Note: the PDK is modified. The flow below ran on IHP SG13G2 with a modified .lib file, in which the cells' delays, pin capacitances and power were randomly rescaled. The results are therefore not those of the original IHP SG13G2. The other PDK files (.lef, .gds, wire RC) are unchanged.

--- config.mk ---
export PLATFORM = ihp-sg13g2
export DESIGN_NAME = instr_fetch_flat
export DESIGN_NICKNAME = d
export VERILOG_FILES = /design/src/rtl/instr_fetch_if.sv /design/src/rtl/instr_fetch.sv /design/src/flat_wrapper.sv
export SDC_FILE = /design/constraint.sdc
export NUM_CORES = 1
export LEC_CHECK = 0
export ABC_AREA = 0
export BUFFER_PORTS_ARGS = -buffer_cell sg13g2_buf_4
export CORE_MARGIN = 20
export CORE_UTILIZATION = 42
export CTS_BUF_LIST = sg13g2_buf_8
export DETAILED_ROUTE_END_ITERATION = 10
export LIB_FILES = /design/modified/sg13g2_stdcell_typ_1p20V_25C.lib
export PLACE_DENSITY = 0.8
export SKIP_CTS_REPAIR_TIMING = 1
export SLEW_MARGIN = 30
export SYNTH_ARGS = -nofsm -noshare
export SYNTH_HDL_FRONTEND = slang
export SYNTH_SLANG_ARGS = --single-unit
--- constraint.sdc ---
create_clock -name clk -period 1.2 [get_ports clk]
set_clock_uncertainty 0.05 [all_clocks]
set_input_delay 0.06 -clock clk [delete_from_list [all_inputs] [get_ports clk]]
set_output_delay 0.06 -clock clk [all_outputs]
set_load 0.05 [all_outputs]
--- src/rtl/instr_fetch_if.sv ---
// Fetch-stage bus: instruction memory port, redirect request and decode handshake.
interface instr_fetch_if;
    logic [31:2] instr_addr;
    logic [31:0] instr;
    logic        redirect_valid;
    logic [31:0] redirect_pc;
    logic        out_valid;
    logic        out_ready;
    logic [31:0] out_pc;
    logic [31:0] out_instr;
    logic        out_fault;

    // Fetch unit side
    modport master (
        output instr_addr,
        input  instr,
        input  redirect_valid,
        input  redirect_pc,
        output out_valid,
        input  out_ready,
        output out_pc,
        output out_instr,
        output out_fault
    );

    // Memory / redirect source / decode side
    modport slave (
        input  instr_addr,
        output instr,
        output redirect_valid,
        output redirect_pc,
        input  out_valid,
        output out_ready,
        input  out_pc,
        input  out_instr,
        input  out_fault
    );
endinterface

--- src/rtl/instr_fetch.sv ---
// Instruction fetch stage: drives a registered-read instruction memory and
// presents one instruction per cycle to decode, with stall, redirect and
// range/alignment fault detection.
module instr_fetch #(
    parameter logic [31:0] RESET_PC  = 32'h0100_0000,
    parameter logic [31:0] IMEM_BASE = 32'h0100_0000,
    parameter logic [31:0] IMEM_LAST = 32'h0100_07FC
) (
    input  logic          clk,
    input  logic          rst,
    instr_fetch_if.master bus
);

    localparam int unsigned WORD_W = 30;
    localparam logic [WORD_W-1:0] RESET_WORD = RESET_PC[31:2];
    localparam logic [31:0] NOP_INSTR = 32'h0000_0013;

    // BOOT: memory holds no response yet; RUN: memory output is a live fetch
    typedef enum logic {
        ST_BOOT = 1'b0,
        ST_RUN  = 1'b1
    } state_t;

    state_t              r_state;
    state_t              w_state_nxt;
    logic [WORD_W-1:0]   r_req_pc;
    logic                r_req_mis;
    logic [WORD_W-1:0]   w_addr;
    logic                w_req_mis_nxt;
    logic [31:0]         w_out_pc;
    logic                w_fault_cond;
    logic                w_out_valid;

    // State register: address latched into memory, misalign flag, FSM state
    always_ff @(posedge clk) begin
        if (rst) begin
            r_state   <= ST_BOOT;
            r_req_pc  <= RESET_WORD;
            r_req_mis <= 1'b0;
        end else begin
            r_state   <= w_state_nxt;
            r_req_pc  <= w_addr;
            r_req_mis <= w_req_mis_nxt;
        end
    end

    // Next fetch address, next state and decode-side outputs
    always_comb begin
        w_state_nxt   = ST_RUN;
        w_addr        = r_req_pc + WORD_W'(1);
        w_req_mis_nxt = 1'b0;
        w_out_pc      = {r_req_pc, 2'b00};
        w_out_valid   = 1'b0;
        w_fault_cond  = 1'b0;

        if (rst) begin
            w_state_nxt   = ST_BOOT;
            w_addr        = RESET_WORD;
            w_req_mis_nxt = 1'b0;
        end else if (bus.redirect_valid) begin
            w_addr        = bus.redirect_pc[31:2];
            w_req_mis_nxt = (bus.redirect_pc[1:0] != 2'b00);
        end else if (r_state == ST_BOOT) begin
            // First fetch still in flight: re-present the same address
            w_addr        = r_req_pc;
            w_req_mis_nxt = r_req_mis;
        end else if (!bus.out_ready) begin
            // Stall: memory re-reads the held address so outputs stay stable
            w_addr        = r_req_pc;
            w_req_mis_nxt = r_req_mis;
        end

        w_out_valid  = (r_state == ST_RUN) && !bus.redirect_valid && !rst;
        w_fault_cond = r_req_mis || (w_out_pc < IMEM_BASE) || (w_out_pc > IMEM_LAST);
    end

    // Decode-side and memory-side outputs
    assign bus.instr_addr = w_addr;
    assign bus.out_valid  = w_out_valid;
    assign bus.out_pc     = w_out_pc;
    assign bus.out_fault  = w_out_valid && w_fault_cond;
    assign bus.out_instr  = w_fault_cond ? NOP_INSTR : bus.instr;

endmodule

--- src/flat_wrapper.sv ---
// flat-port wrapper written by rule: the top's interface ports become plain ports
module instr_fetch_flat 
#(
    parameter logic [31:0] RESET_PC  = 32'h0100_0000,
    parameter logic [31:0] IMEM_BASE = 32'h0100_0000,
    parameter logic [31:0] IMEM_LAST = 32'h0100_07FC
)
  (clk, rst, bus_instr_addr, bus_instr, bus_redirect_valid, bus_redirect_pc, bus_out_valid, bus_out_ready, bus_out_pc, bus_out_instr, bus_out_fault);
  instr_fetch_if bus_i ();
  input  logic clk;
  input  logic rst;
  output wire logic [$bits(bus_i.instr_addr)-1:0] bus_instr_addr;
  input wire logic [$bits(bus_i.instr)-1:0] bus_instr;
  input wire logic [$bits(bus_i.redirect_valid)-1:0] bus_redirect_valid;
  input wire logic [$bits(bus_i.redirect_pc)-1:0] bus_redirect_pc;
  output wire logic [$bits(bus_i.out_valid)-1:0] bus_out_valid;
  input wire logic [$bits(bus_i.out_ready)-1:0] bus_out_ready;
  output wire logic [$bits(bus_i.out_pc)-1:0] bus_out_pc;
  output wire logic [$bits(bus_i.out_instr)-1:0] bus_out_instr;
  output wire logic [$bits(bus_i.out_fault)-1:0] bus_out_fault;
  assign bus_instr_addr = bus_i.instr_addr;
  assign bus_i.instr = bus_instr;
  assign bus_i.redirect_valid = bus_redirect_valid;
  assign bus_i.redirect_pc = bus_redirect_pc;
  assign bus_out_valid = bus_i.out_valid;
  assign bus_i.out_ready = bus_out_ready;
  assign bus_out_pc = bus_i.out_pc;
  assign bus_out_instr = bus_i.out_instr;
  assign bus_out_fault = bus_i.out_fault;
  instr_fetch #(.RESET_PC(RESET_PC), .IMEM_BASE(IMEM_BASE), .IMEM_LAST(IMEM_LAST)) u_core (.clk(clk), .rst(rst), .bus(bus_i));
endmodule
--- ihp-sg13g2_excerpts/config.mk ---
# Some lines of ihp-sg13g2/config.mk
# A value set with ?= is a default, which the design's own settings replace.
export DONT_USE_CELLS += \
sg13g2_lgcp_1 \
sg13g2_sighold \
sg13g2_slgcp_1 \
sg13g2_dfrbp_2
export IO_PLACER_V ?= Metal2
export IO_PLACER_H ?= Metal3
export MIN_ROUTING_LAYER    ?= Metal2
export MAX_ROUTING_LAYER    ?= Metal5
--- ihp-sg13g2_excerpts/tech.lef ---
# Some lines of ihp-sg13g2/lef/sg13g2_tech.lef
LAYER Metal2
  TYPE ROUTING ;
  DIRECTION VERTICAL ;
  PITCH 0.48 ;
  WIDTH 0.20 ;
END Metal2
LAYER Metal3
  TYPE ROUTING ;
  DIRECTION HORIZONTAL ;
  PITCH 0.42 ;
  WIDTH 0.20 ;
END Metal3
LAYER Metal4
  TYPE ROUTING ;
  DIRECTION VERTICAL ;
  PITCH 0.48 ;
  WIDTH 0.20 ;
END Metal4
LAYER Metal5
  TYPE ROUTING ;
  DIRECTION HORIZONTAL ;
  PITCH 0.42 ;
  WIDTH 0.20 ;
END Metal5
# Some lines of ihp-sg13g2/lef/sg13g2_stdcell.lef
SITE CoreSite
  CLASS CORE ;
  SIZE 0.48 BY 3.78 ;
END CoreSite
--- ihp-sg13g2_excerpts/setRC.tcl ---
# Some lines of ihp-sg13g2/setRC.tcl
# kohm/um and pF/um, for estimates until the routed wires are extracted.
set_layer_rc -layer Metal2 -resistance 2.53519E-03 -capacitance 1.69121E-04
set_layer_rc -layer Metal3 -resistance 1.54329E-03 -capacitance 1.82832E-04
set_layer_rc -layer Metal4 -resistance 6.31424E-04 -capacitance 1.66454E-04
set_layer_rc -layer Metal5 -resistance 6.84051E-04 -capacitance 8.57431E-05
set_wire_rc -signal -resistance 2.07259E-03 -capacitance 1.73072E-04
set_wire_rc -clock -resistance 2.48603E-03 -capacitance 1.44812E-04
--- ihp-sg13g2_excerpts/modified/cells.lib ---
/* Modified .lib (not the original IHP SG13G2 values) */
/* Excerpt of the modified library that the flow read. It holds, for a selection of cell families,
   the type with the most instances after synthesis (run 1). It also covers part of the worst setup
   path after layout (run 1). Some of that path's arcs have their delay table, with only the index
   points near the path's slews and loads. Further tables are examples, with their first few index
   points only. Other cells, attributes and tables are omitted. */
/* /design/modified/sg13g2_stdcell_typ_1p20V_25C.lib (modified) */
library (sg13g2_stdcell_typ_1p20V_25C) {
  delay_model : table_lookup;
  capacitive_load_unit (1,pf);
  leakage_power_unit : "1pW";
  time_unit : "1ns";
  voltage_unit : "1V";
  nom_voltage : 1.2;
  power_lut_template (POWER_7x7ds1) {
    variable_1 : input_transition_time;
    variable_2 : total_output_net_capacitance;
  }
  lu_table_template (TIMING_DELAY_7x7ds1) {
    variable_1 : input_net_transition;
    variable_2 : total_output_net_capacitance;
  }
  power_lut_template (passive_POWER_7x1ds1) {
    variable_1 : input_transition_time;
  }
  cell (sg13g2_a21oi_1) {
    area : 9.072;
    cell_leakage_power : 215.217;
    pin (Y) {
      direction : "output";
      function : "!((A1*A2)+B1)";
      internal_power () {
        related_pin : "B1";
        rise_power (POWER_7x7ds1) {
          index_1 ("0.0186, 0.0966, 0.174");
          index_2 ("0.001, 0.0234, 0.039");
          values ( \
            "0.00220478, 0.00264468, 0.0026041", \
            "0.00214634, 0.00240001, 0.00244723", \
            "0.00229774, 0.00232475, 0.00238325" \
          );
        }
      }
    }
    pin (A1) {
      direction : "input";
      capacitance : 0.00310434;
    }
    pin (A2) {
      direction : "input";
      capacitance : 0.00314097;
    }
    pin (B1) {
      direction : "input";
      capacitance : 0.00296464;
    }
  }
  cell (sg13g2_a21oi_2) {
    area : 14.5152;
    pin (Y) {
      direction : "output";
      function : "!((A1*A2)+B1)";
      timing () {
        related_pin : "A2";
        timing_sense : negative_unate;
        timing_type : combinational;
        cell_fall (TIMING_DELAY_7x7ds1) {
          index_1 ("0.174, 0.3294, 0.6408");
          index_2 ("0.001, 0.0468, 0.078");
          values ( \
            "0.0987657, 0.236641, 0.313391", \
            "0.126871, 0.297392, 0.383045", \
            "0.164283, 0.392283, 0.497049" \
          );
        }
      }
    }
    pin (A1) {
      direction : "input";
      capacitance : 0.00598743;
    }
    pin (A2) {
      direction : "input";
      capacitance : 0.00626269;
    }
    pin (B1) {
      direction : "input";
      capacitance : 0.00580931;
    }
  }
  cell (sg13g2_and2_1) {
    area : 9.072;
    cell_leakage_power : 130.73;
    pin (X) {
      direction : "output";
      function : "(A*B)";
      internal_power () {
        related_pin : "B";
        rise_power (POWER_7x7ds1) {
          index_1 ("0.0186, 0.0966, 0.174");
          index_2 ("0.001, 0.0234, 0.039");
          values ( \
            "0.00882037, 0.00927466, 0.00927731", \
            "0.00854209, 0.00894876, 0.0090575", \
            "0.0084914, 0.00883039, 0.00886963" \
          );
        }
      }
    }
    pin (A) {
      direction : "input";
      capacitance : 0.00256799;
    }
    pin (B) {
      direction : "input";
      capacitance : 0.00256148;
    }
  }
  cell (sg13g2_and3_1) {
    area : 12.7008;
    pin (X) {
      direction : "output";
      function : "(A*B*C)";
      timing () {
        related_pin : "A";
        timing_sense : positive_unate;
        timing_type : combinational;
        cell_rise (TIMING_DELAY_7x7ds1) {
          index_1 ("0.0186, 0.0966");
          index_2 ("0.001, 0.0234");
          values ( \
            "0.0961934, 0.177094", \
            "0.130219, 0.211665" \
          );
        }
      }
    }
    pin (A) {
      direction : "input";
      capacitance : 0.00256108;
    }
    pin (B) {
      direction : "input";
      capacitance : 0.00253955;
    }
    pin (C) {
      direction : "input";
      capacitance : 0.0025477;
    }
  }
  cell (sg13g2_buf_1) {
    area : 7.2576;
    cell_leakage_power : 190.848;
    pin (X) {
      direction : "output";
      function : "A";
    }
    pin (A) {
      direction : "input";
      capacitance : 0.00212759;
    }
  }
  cell (sg13g2_buf_8) {
    area : 23.5872;
    pin (X) {
      direction : "output";
      function : "A";
      timing () {
        related_pin : "A";
        timing_sense : positive_unate;
        timing_type : combinational;
        cell_fall (TIMING_DELAY_7x7ds1) {
          index_1 ("0.0966, 0.174");
          index_2 ("0.001, 0.1872");
          values ( \
            "0.1012, 0.168621", \
            "0.126186, 0.195793" \
          );
        }
      }
    }
    pin (A) {
      direction : "input";
      capacitance : 0.00805183;
    }
  }
  cell (sg13g2_dfrbpq_1) {
    area : 48.9888;
    cell_leakage_power : 490.095;
    pin (Q) {
      direction : "output";
      function : "IQ";
    }
    pin (CLK) {
      direction : "input";
      capacitance : 0.00252041;
      internal_power () {
        rise_power (passive_POWER_7x1ds1) {
          index_1 ("0.0186, 0.0966");
          values ( \
            "0.0128143, 0.0123662" \
          );
        }
      }
    }
    pin (D) {
      direction : "input";
      capacitance : 0.00129185;
    }
    pin (RESET_B) {
      direction : "input";
      capacitance : 0.00462886;
    }
    ff (IQ,IQN) {
      clear : "RESET_B'";
      clocked_on : "CLK";
      next_state : "D";
    }
  }
  cell (sg13g2_dfrbpq_2) {
    area : 50.8032;
    pin (Q) {
      direction : "output";
      function : "IQ";
      timing () {
        related_pin : "CLK";
        timing_sense : non_unate;
        timing_type : rising_edge;
        cell_rise (TIMING_DELAY_7x7ds1) {
          index_1 ("0.0186, 0.0966, 0.174");
          index_2 ("0.001, 0.0468");
          values ( \
            "0.142357, 0.203358", \
            "0.174274, 0.235267", \
            "0.196108, 0.257088" \
          );
        }
      }
    }
    pin (CLK) {
      direction : "input";
      capacitance : 0.00252894;
    }
    pin (D) {
      direction : "input";
      capacitance : 0.00129518;
    }
    pin (RESET_B) {
      direction : "input";
      capacitance : 0.00466896;
    }
    ff (IQ,IQN) {
      clear : "RESET_B'";
      clocked_on : "CLK";
      next_state : "D";
    }
  }
  cell (sg13g2_inv_1) {
    area : 5.4432;
    cell_leakage_power : 119.706;
    pin (Y) {
      direction : "output";
      function : "!(A)";
      timing () {
        related_pin : "A";
        timing_sense : negative_unate;
        timing_type : combinational;
        cell_rise (TIMING_DELAY_7x7ds1) {
          index_1 ("0.0186, 0.0966");
          index_2 ("0.001, 0.0234");
          values ( \
            "0.0248833, 0.102725", \
            "0.0481984, 0.154129" \
          );
        }
      }
    }
    pin (A) {
      direction : "input";
      capacitance : 0.00223661;
    }
  }
  cell (sg13g2_mux2_1) {
    area : 18.144;
    cell_leakage_power : 349.801;
    pin (X) {
      direction : "output";
      function : "(!S*A0)+(S*A1)";
      timing () {
        related_pin : "A0";
        timing_sense : positive_unate;
        timing_type : combinational;
        cell_rise (TIMING_DELAY_7x7ds1) {
          index_1 ("0.0186, 0.0966, 0.174");
          index_2 ("0.001, 0.0234");
          values ( \
            "0.115866, 0.219437", \
            "0.16795, 0.272008", \
            "0.203392, 0.308761" \
          );
        }
      }
    }
    pin (A0) {
      direction : "input";
      capacitance : 0.00208541;
    }
    pin (A1) {
      direction : "input";
      capacitance : 0.00216346;
    }
    pin (S) {
      direction : "input";
      capacitance : 0.00378773;
    }
  }
  cell (sg13g2_nand3_1) {
    area : 9.072;
    pin (Y) {
      direction : "output";
      function : "!(A*B*C)";
      timing () {
        related_pin : "B";
        timing_sense : negative_unate;
        timing_type : combinational;
        cell_fall (TIMING_DELAY_7x7ds1) {
          index_1 ("0.0186, 0.0966");
          index_2 ("0.001, 0.0234");
          values ( \
            "0.0522485, 0.18487", \
            "0.0777149, 0.218604" \
          );
        }
      }
    }
    pin (A) {
      direction : "input";
      capacitance : 0.00285097;
    }
    pin (B) {
      direction : "input";
      capacitance : 0.0029794;
    }
    pin (C) {
      direction : "input";
      capacitance : 0.00294938;
    }
  }
  cell (sg13g2_nand4_1) {
    area : 10.8864;
    cell_leakage_power : 96.1504;
    pin (Y) {
      direction : "output";
      function : "!(A*B*C*D)";
    }
    pin (A) {
      direction : "input";
      capacitance : 0.00284232;
    }
    pin (B) {
      direction : "input";
      capacitance : 0.00298024;
    }
    pin (C) {
      direction : "input";
      capacitance : 0.00299878;
    }
    pin (D) {
      direction : "input";
      capacitance : 0.00296935;
    }
  }
  cell (sg13g2_nor2_1) {
    area : 7.2576;
    cell_leakage_power : 122.727;
    pin (Y) {
      direction : "output";
      function : "!(A+B)";
    }
    pin (A) {
      direction : "input";
      capacitance : 0.00301027;
    }
    pin (B) {
      direction : "input";
      capacitance : 0.00288987;
    }
  }
  cell (sg13g2_nor3_2) {
    area : 16.3296;
    pin (Y) {
      direction : "output";
      function : "!(A+B+C)";
      timing () {
        related_pin : "C";
        timing_sense : negative_unate;
        timing_type : combinational;
        cell_rise (TIMING_DELAY_7x7ds1) {
          index_1 ("0.0186, 0.0966");
          index_2 ("0.001, 0.0468");
          values ( \
            "0.0578724, 0.316907", \
            "0.0869093, 0.353549" \
          );
        }
      }
    }
    pin (A) {
      direction : "input";
      capacitance : 0.00570209;
    }
    pin (B) {
      direction : "input";
      capacitance : 0.00569428;
    }
    pin (C) {
      direction : "input";
      capacitance : 0.00551613;
    }
  }
  cell (sg13g2_o21ai_1) {
    area : 9.072;
    cell_leakage_power : 207.69;
    pin (Y) {
      direction : "output";
      function : "!((A1+A2)*B1)";
      timing () {
        related_pin : "A1";
        timing_sense : negative_unate;
        timing_type : combinational;
        cell_rise (TIMING_DELAY_7x7ds1) {
          index_1 ("0.0186, 0.0966");
          index_2 ("0.001, 0.0234");
          values ( \
            "0.0942465, 0.315314", \
            "0.134441, 0.361005" \
          );
        }
      }
    }
    pin (A1) {
      direction : "input";
      capacitance : 0.00249495;
    }
    pin (A2) {
      direction : "input";
      capacitance : 0.00247204;
    }
    pin (B1) {
      direction : "input";
      capacitance : 0.00237513;
    }
  }
  cell (sg13g2_or4_2) {
    area : 16.3296;
    cell_leakage_power : 244.922;
    pin (X) {
      direction : "output";
      function : "(A+B+C+D)";
      timing () {
        related_pin : "A";
        timing_sense : positive_unate;
        timing_type : combinational;
        cell_rise (TIMING_DELAY_7x7ds1) {
          index_1 ("0.0186, 0.0966, 0.174");
          index_2 ("0.001, 0.0468, 0.078");
          values ( \
            "0.0901493, 0.177871, 0.229324", \
            "0.142795, 0.230806, 0.282216", \
            "0.181119, 0.27122, 0.322297" \
          );
        }
      }
    }
    pin (A) {
      direction : "input";
      capacitance : 0.00182322;
    }
    pin (B) {
      direction : "input";
      capacitance : 0.00177154;
    }
    pin (C) {
      direction : "input";
      capacitance : 0.00174908;
    }
    pin (D) {
      direction : "input";
      capacitance : 0.00168842;
    }
  }
  cell (sg13g2_tiehi) {
    area : 7.2576;
    cell_leakage_power : 64.4534;
    pin (L_HI) {
      direction : "output";
      function : "1";
    }
  }
  cell (sg13g2_xnor2_1) {
    area : 14.5152;
    pin (Y) {
      direction : "output";
      function : "!(A^B)";
      timing () {
        related_pin : "B";
        timing_sense : non_unate;
        timing_type : combinational;
        cell_rise (TIMING_DELAY_7x7ds1) {
          index_1 ("0.0966, 0.174");
          index_2 ("0.001, 0.0234, 0.039");
          values ( \
            "0.082983, 0.237845, 0.33719", \
            "0.102506, 0.275547, 0.375957" \
          );
        }
      }
    }
    pin (A) {
      direction : "input";
      capacitance : 0.00528448;
    }
    pin (B) {
      direction : "input";
      capacitance : 0.00478301;
    }
  }
  cell (sg13g2_xor2_1) {
    area : 14.5152;
    cell_leakage_power : 229.173;
    pin (X) {
      direction : "output";
      function : "(A^B)";
    }
    pin (A) {
      direction : "input";
      capacitance : 0.00540055;
    }
    pin (B) {
      direction : "input";
      capacitance : 0.00482747;
    }
  }
}
# results with the modified .lib
The excerpt's cells in the synthesized netlist (run 1) --
Cells by type:
- a21oi_1 | count 53, total area 480.8 µm²
- and2_1 | count 38, total area 344.7 µm²
- dfrbpq_1 | count 32, total area 1567.6 µm²
- o21ai_1 | count 21, total area 190.5 µm²
- nand4_1 | count 17, total area 185.1 µm²
- xor2_1 | count 16, total area 232.2 µm²
- buf_1 | count 13, total area 94.3 µm²
- nor2_1 | count 13, total area 94.3 µm²
- xnor2_1 | count 11, total area 159.7 µm²
- inv_1 | count 8, total area 43.5 µm²
- nand3_1 | count 7, total area 63.5 µm²
- buf_8 | count 4, total area 94.3 µm²
- and3_1 | count 4, total area 50.8 µm²
- or4_2 | count 2, total area 32.7 µm²
- mux2_1 | count 1, total area 18.1 µm²
- tiehi | count 1, total area 7.3 µm²
- other types (15) | count 55, total area 580.6 µm²
- all cells | count 296, total area 4240.3 µm²

Worst setup path after layout (run 1), arc by arc --
With extracted wires. A load is pins plus wire; the timer also models wire resistance, so a delay can differ from the table's value at that load.
Launch: path kind flip-flop to output port, clock arrival at the launching flip-flop 0.1740 ns
Arc by arc:
- dfrbpq_2 | timing arc CLK->Q, edges rise->rise, wire delay to the input 0.0000 ns, input transition 0.0274 ns, output load 0.0196 pF, arc delay 0.1704 ns
- buf_8 | timing arc A->X, edges rise->rise, wire delay to the input 0.0004 ns, input transition 0.0443 ns, output load 0.0128 pF, arc delay 0.0736 ns
- buf_8 | timing arc A->X, edges rise->rise, wire delay to the input 0.0003 ns, input transition 0.0213 ns, output load 0.0341 pF, arc delay 0.0706 ns
- and3_1 | timing arc A->X, edges rise->rise, wire delay to the input 0.0002 ns, input transition 0.0298 ns, output load 0.0109 pF, arc delay 0.1368 ns
- buf_2 | timing arc A->X, edges rise->rise, wire delay to the input 0.0002 ns, input transition 0.0645 ns, output load 0.0227 pF, arc delay 0.1127 ns
- nand3_1 | timing arc B->Y, edges rise->fall, wire delay to the input 0.0002 ns, input transition 0.0576 ns, output load 0.0170 pF, arc delay 0.1625 ns
- buf_4 | timing arc A->X, edges fall->fall, wire delay to the input 0.0003 ns, input transition 0.1656 ns, output load 0.0234 pF, arc delay 0.1394 ns
- nor3_2 | timing arc C->Y, edges fall->rise, wire delay to the input 0.0003 ns, input transition 0.0373 ns, output load 0.0108 pF, arc delay 0.1204 ns
- xnor2_1 | timing arc B->Y, edges rise->rise, wire delay to the input 0.0002 ns, input transition 0.1273 ns, output load 0.0152 pF, arc delay 0.1935 ns
- a21oi_2 | timing arc A2->Y, edges rise->fall, wire delay to the input 0.0003 ns, input transition 0.1762 ns, output load 0.0156 pF, arc delay 0.1431 ns
- buf_8 | timing arc A->X, edges fall->fall, wire delay to the input 0.0004 ns, input transition 0.1020 ns, output load 0.0607 pF, arc delay 0.1238 ns
End of the path: arrival 1.6250 ns, required time 1.0900 ns, setup slack -0.5350 ns

# results with the modified .lib
==> results of run 1 <==
path summary, 6_finish.rpt:
kind | to | from | cells after the start | slack, ps
max reg2reg | u_core.r_req_pc[11] | u_core.r_req_pc[1] | 10 | -370
max | bus_instr_addr[11] | u_core.r_req_pc[1] | 10 | -530
min reg2reg | u_core.r_req_mis | u_core.r_req_mis | 3 | 440
min | u_core.r_req_pc[24] | bus_redirect_pc[26] | 2 | 50
power by group through the flow:
stage	clock network [W]	registers [W]	logic, W
floorplan	0	0.00194	0.000304
global placement	0	0.00182	0.000791
detailed placement	0	0.00182	0.000804
CTS	0.000836	0.00181	0.000809
global route	0.000920	0.00182	0.00103
finish	0.000881	0.00182	0.000984
state kept, by name, summed over array words and instances, names as in the netlist:
name,flops
u_core.r_state,1
u_core.r_req_mis,1
u_core.r_req_pc,30
metal layers:
metal	routed length (um)	share of wire [%]	vias to the layer above
Metal5	72	0.33	-
Metal4	2290	11	12
Metal3	8900	41	341
Metal2	10400	48	1911
Metal1	-	-	1649
cell families (layout without fill, tap and decap cells):
| kind of cell | count (synthesis) | in the layout | synth area share (%) |
|---|---|---|---|
| other | 2 | 34 | 0.342 |
| buffers and inverters | 32 | 310 | 7.19 |
| multiplexers | 1 | 1 | 0.428 |
| XOR/XNOR | 27 | 27 | 9.24 |
| AO/OA/AOI/OAI | 78 | 78 | 17.1 |
| AND/OR/NAND/NOR | 124 | 124 | 28.7 |
| flip-flops | 32 | 32 | 37.0 |
metrics by stage:
step	setup TNS [ps]	area, um^2	cells
2_1_floorplan	-12870	4810	328
3_3_place_gp	-10900	7760	570
3_5_place_dp	-14890	7760	570
4_1_cts	-26880	7990	582
5_1_grt	-38590	9060	606
6_report	-32840	9060	606
cell type report:
| type | instances | area (um^2) | area share, % |
|---|---|---|---|
| clock buffers | 9 | 212 | 2.34 |
| multi-input cells | 230 | 2750 | 30.4 |
| flip-flops and latches | 32 | 1620 | 17.9 |
| inverters | 9 | 50.8 | 0.561 |
| repair buffers | 289 | 4160 | 45.9 |
| tie cells | 34 | 247 | 2.72 |
| clock inverters | 3 | 16.3 | 0.180 |
placed cells by master (no fill, tap or decap), types with 2 or more instances in the layout:
master,n
sg13g2_buf_4,104
sg13g2_buf_1,91
sg13g2_buf_8,85
sg13g2_a21oi_2,40
sg13g2_tiehi,32
sg13g2_and2_2,30
sg13g2_dfrbpq_2,28
sg13g2_o21ai_1,21
sg13g2_nand4_1,17
sg13g2_buf_2,17
sg13g2_xor2_1,16
sg13g2_a21oi_1,13
sg13g2_inv_1,11
sg13g2_xnor2_1,11
sg13g2_and2_1,8
sg13g2_nor2_1,8
sg13g2_nand2_2,8
sg13g2_nand3_1,7
sg13g2_nand2_1,7
sg13g2_nor4_2,7
sg13g2_nor3_2,6
sg13g2_nor3_1,5
sg13g2_nor2_2,5
sg13g2_nand2b_1,4
sg13g2_dfrbpq_1,4
sg13g2_and4_2,3
sg13g2_and3_1,3
sg13g2_or4_2,2
sg13g2_a221oi_1,2
sg13g2_tielo,2
==> results.sh, run 1 <==
export IMPL_run_status="finished, violations left"
export IMPL_violations="setup timing"
export IMPL_yosysUniqueCellTypes=31
export IMPL_grt_start_max_net_pins=9
export IMPL_max_freq_ghz=0.576
export IMPL_total_die_area_um2=19700
export IMPL_buffer_ports_inserted=161
export IMPL_worst_path_dominant_cell_family="buffers and inverters"
export IMPL_routed_via_density=6.46
export IMPL_clock_tree_from_tritoncts="done"
export IMPL_syn_instance_count=296
export IMPL_synthTopCellsByArea="sg13g2_dfrbpq_1 (37%), sg13g2_a21oi_1 (11%), sg13g2_and2_1 (8.1%)"
export IMPL_initial_core_util_pct=44.7
export IMPL_global_route_wire_length_before_repair_mm=22.1
export IMPL_synthTopCellsByCount="sg13g2_a21oi_1 (53), sg13g2_and2_1 (38), sg13g2_dfrbpq_1 (32), sg13g2_o21ai_1 (21), sg13g2_nand4_1 (17)"
export IMPL_ys_flop_type="sg13g2_dfrbpq_1"
export IMPL_cts_root_buffer_cell="sg13g2_buf_8"
export IMPL_critical_path_endpoint_type="output port"
export IMPL_cts_htree_levels=3
export IMPL_std_cell_rows=25
export IMPL_final_core_utilization_pct=95.6
export IMPL_grt_use_metal4_pct=0
export IMPL_die_w_um=140
export IMPL_total_power_w=0.00368
export IMPL_clkTransAtPathRegs_ps=30
export IMPL_dp_hpwl_mm=13.0
export IMPL_timing_final_setup_violations=89
export IMPL_critical_path_startpoint_type="flop"
export IMPL_slowest_stage="sg13g2_xnor2_1"
export IMPL_final_hold_viol_count=0
export IMPL_power_share_sequential_pct=49.3
export IMPL_areaGrowthSynthToFinish_pct=114
export IMPL_die_y_um=140
export IMPL_floorplan_io_pins=164
export IMPL_synthesis_area_per_instance_um2=14.3
export IMPL_layout_drive_gt1_share_pct=56.1
export IMPL_insertion_delay_ps=170
export IMPL_grtUsageTotal_pct=10.2
export IMPL_critPathMaxFanout=5
export IMPL_taps=0
export IMPL_synth_top_area_cell="sg13g2_dfrbpq_1"
export IMPL_routability_cong=0.630
export IMPL_yosysTopAreaCellShare_pct=37.0
export IMPL_pwr_share_comb_pct=26.7
export IMPL_detail_route_first_pass_iterations=5
export IMPL_worstMarginPinSlew_ps=372
export IMPL_p_leak_nw=276
export IMPL_drtIter0Drc=510
export IMPL_grt_antenna_before_repair=0
export IMPL_yosys_warnings=1
export IMPL_yosysMostFrequentCell="sg13g2_a21oi_1"
export IMPL_final_setup_worst_slack_ps=-535
export IMPL_cts_buffers=9
export IMPL_grt_pass1_vias=3081
export IMPL_critPathMostFrequentCell="sg13g2_buf_8"
export IMPL_internal_power_w=0.00274
export IMPL_num_fill_cells=150
export IMPL_max_cap_violations=0
export IMPL_routed_wire_length_per_instance_um=35.7
export IMPL_clockPowerShare_pct=23.9
export IMPL_timing_hold_ws_ps=54.4
export IMPL_floorplan_core_area_um2=9480
export IMPL_synth_seq_area_share_pct=37.0
export IMPL_netlist_area_um2=4240
export IMPL_via_count=3913
export IMPL_critical_path_max_stage_delay_ps=190
export IMPL_antenna_cells=0
export IMPL_final_antenna_net_count=0
export IMPL_fanout_violations=0
export IMPL_power_share_switching_pct=25.7
export IMPL_crit_chain="buf_8, buf_8, and3_1, buf_2, nand3_1, buf_4, nor3_2, xnor2_1, a21oi_2, buf_8"
export IMPL_final_period_utilization_pct=145
export IMPL_power_density_nw_per_um2=406
export IMPL_power_net_switching_w=0.000945
export IMPL_clkSinkCount=32
export IMPL_drcViolationCount=0
export IMPL_wl_mm=21.7
export IMPL_finalWorstPathRequiredPeriod_ps=1730
export IMPL_slew_viol_final=0
export IMPL_vdd_drop_max_v=0.0105
export IMPL_preCtsSetupSlack_ps=-264
export IMPL_global_route_usage_metal3_pct=16.8
export IMPL_grt_most_used_layer="Metal2"
export IMPL_nNetsFinal=673
export IMPL_slew_headroom_pct=85.2
export IMPL_crit_required_ps=1090
export IMPL_globalRoutemetal2Util_pct=25.1
export IMPL_grt_setup_unrepaired="yes"
export IMPL_arrival_ps=1620
export IMPL_critical_path_buf_inv_count=5
export IMPL_gr_total_overflow=0
export IMPL_criticalPathCategory="reg2out"
export IMPL_worstHoldPathType="in2reg"
export IMPL_ys_seq_elements=32
export IMPL_clk_path_buf_depth=2
Note: power is estimated with default switching activity, not from simulation.
==> run 2: changes to the inputs <==
- CORE_UTILIZATION: 42 -> 41
- CTS_BUF_LIST: sg13g2_buf_8 -> default
- PLACE_DENSITY: 0.8 -> 0.78
# results with the modified .lib
==> results.sh, run 2 (synthesis results as in run 1) <==
export IMPL_run_status="finished, violations left"
export IMPL_violations="setup timing"
export IMPL_worstHoldPathType="in2reg"
export IMPL_buffer_ports_inserted=161
export IMPL_max_freq_ghz=0.589
export IMPL_routability_cong=0.553
export IMPL_power_net_switching_w=0.000819
export IMPL_power_density_nw_per_um2=364
export IMPL_clock_tree_from_tritoncts="done"
export IMPL_die_y_um=142
export IMPL_crit_required_ps=1090
export IMPL_routed_via_density=5.61
export IMPL_num_fill_cells=271
export IMPL_layout_top_registers="u_core.r_req_pc (30), u_core.r_req_mis (1), u_core.r_state (1)"
export IMPL_critical_path_endpoint_type="output port"
export IMPL_routed_wire_length_per_instance_um=29.2
export IMPL_globalRoutemetal2Util_pct=24.1
export IMPL_largest_register_ff_count=30
export IMPL_worstMarginPinSlew_ps=284
export IMPL_antenna_cells=0
export IMPL_power_share_switching_pct=24.8
export IMPL_final_setup_worst_slack_ps=-497
export IMPL_dp_hpwl_mm=12.5
export IMPL_total_power_w=0.00331
export IMPL_register_with_the_most_flip_flops="u_core.r_req_pc"
export IMPL_finalWorstPathRequiredPeriod_ps=1700
export IMPL_fanout_violations=0
export IMPL_die_w_um=142
export IMPL_wl_mm=17.7
export IMPL_nNetsFinal=673
export IMPL_layout_drive_gt1_share_pct=57.0
export IMPL_vdd_drop_max_v=0.00478
export IMPL_via_count=3406
export IMPL_final_core_utilization_pct=91.4
export IMPL_critPathMaxFanout=2
export IMPL_cts_buffers=9
export IMPL_grtUsageTotal_pct=9.58
export IMPL_power_share_sequential_pct=54.6
export IMPL_taps=0
export IMPL_final_period_utilization_pct=141
export IMPL_timing_final_setup_violations=89
export IMPL_criticalPathCategory="reg2out"
export IMPL_gr_total_overflow=0
export IMPL_cts_root_buffer_cell="sg13g2_buf_4"
export IMPL_grt_setup_unrepaired="yes"
export IMPL_clkTransAtPathRegs_ps=40
export IMPL_grt_most_used_layer="Metal2"
export IMPL_global_route_usage_metal3_pct=15.1
export IMPL_floorplan_core_area_um2=9950
export IMPL_grt_pass1_vias=2968
export IMPL_cts_htree_levels=3
export IMPL_fin_setup_tns_ps=-27630
export IMPL_grt_antenna_before_repair=0
export IMPL_slew_viol_final=0
export IMPL_slew_headroom_pct=88.7
export IMPL_final_antenna_net_count=0
export IMPL_layout_common_cells="sg13g2_buf_4 (117), sg13g2_buf_1 (88), sg13g2_buf_8 (74), sg13g2_a21oi_2 (43), sg13g2_tiehi (32)"
export IMPL_detail_route_first_pass_iterations=4
export IMPL_drcViolationCount=0
export IMPL_floorplan_io_pins=164
export IMPL_drtIter0Drc=202
export IMPL_final_hold_viol_count=0
export IMPL_p_leak_nw=287
export IMPL_clockPowerShare_pct=17.0
export IMPL_initial_core_util_pct=42.6
export IMPL_total_die_area_um2=20100
export IMPL_std_cell_rows=26
export IMPL_leading_cell_type_in_the_layout_fill_and_taps_excluded="sg13g2_buf_4"
export IMPL_clk_path_buf_depth=2
export IMPL_global_route_wire_length_before_repair_mm=21.0
export IMPL_grt_use_metal4_pct=0.284
export IMPL_areaGrowthSynthToFinish_pct=115
export IMPL_critical_path_startpoint_type="flop"
export IMPL_max_cap_violations=0
export IMPL_preCtsSetupSlack_ps=-301
export IMPL_insertion_delay_ps=220
export IMPL_pwr_share_comb_pct=28.4
export IMPL_grt_start_max_net_pins=9
export IMPL_arrival_ps=1590
export IMPL_clkSinkCount=32
export IMPL_internal_power_w=0.00249
[run 2: changes by cell type in the layout (fill, tap and decap cells not counted), sizes merged]
cell         previous run  this run
buf                   298       296
dlygate4sd3             0         6
inv                    12         9
[run 2: final timing paths]
path	from	end	slack (ps)	cells past startpoint
worst max-delay path	u_core.r_req_pc[1]	bus_instr_addr[24]	-500	6
worst min-delay path	rst	u_core.r_state	30	2
worst max register to register	u_core.r_req_pc[10]	u_core.r_req_pc[25]	-260	9
worst min register to register	u_core.r_req_mis	u_core.r_req_mis	370	3
[run 2: stage by stage]
step / hold slack (ps) / cell area (um^2) / instances
6_report: 29.8 / 9100 / 607
5_1_grt: 20.3 / 9100 / 607
4_1_cts: -82.9 / 7900 / 574
3_5_place_dp: 155 / 7740 / 561
3_3_place_gp: 155 / 7740 / 561
2_1_floorplan: 141 / 4810 / 328
[run 2: layout make-up]
| cell class | instances | area [um^2] | area share [%] |
|---|---|---|---|
| multi-input combinational | 230 | 2780 | 30.5 |
| inverter | 9 | 50.8 | 0.558 |
| tie | 34 | 247 | 2.71 |
| clock buffer | 13 | 160 | 1.75 |
| timing repair buffer | 289 | 4250 | 46.7 |
| sequential | 32 | 1620 | 17.8 |
[run 2: critical path, stage by stage (launching register included)]
cell	delay (ps)
sg13g2_dfrbpq_2	170
sg13g2_nand4_1	130
sg13g2_or4_2	330
sg13g2_nor3_2	100
sg13g2_mux2_1	320
sg13g2_a21o_2	210
sg13g2_buf_8	100
[run 2: routing by layer]
layer | part of all wire [%] | routed length (um)
Metal2 | 52 | 9270
Metal3 | 42 | 7410
Metal4 | 5.6 | 987
Metal5 | 0.19 | 33
[run 2: power groups by stage]
stage	combinational (W)	sequential [W]	clock, W
2_1_floorplan	0.000304	0.00194	0
3_3_place_gp	0.000783	0.00182	0
3_5_place_dp	0.000796	0.00182	0
4_1_cts	0.000801	0.00180	0.000566
5_1_grt	0.000992	0.00181	0.000616
6_report	0.000940	0.00181	0.000562
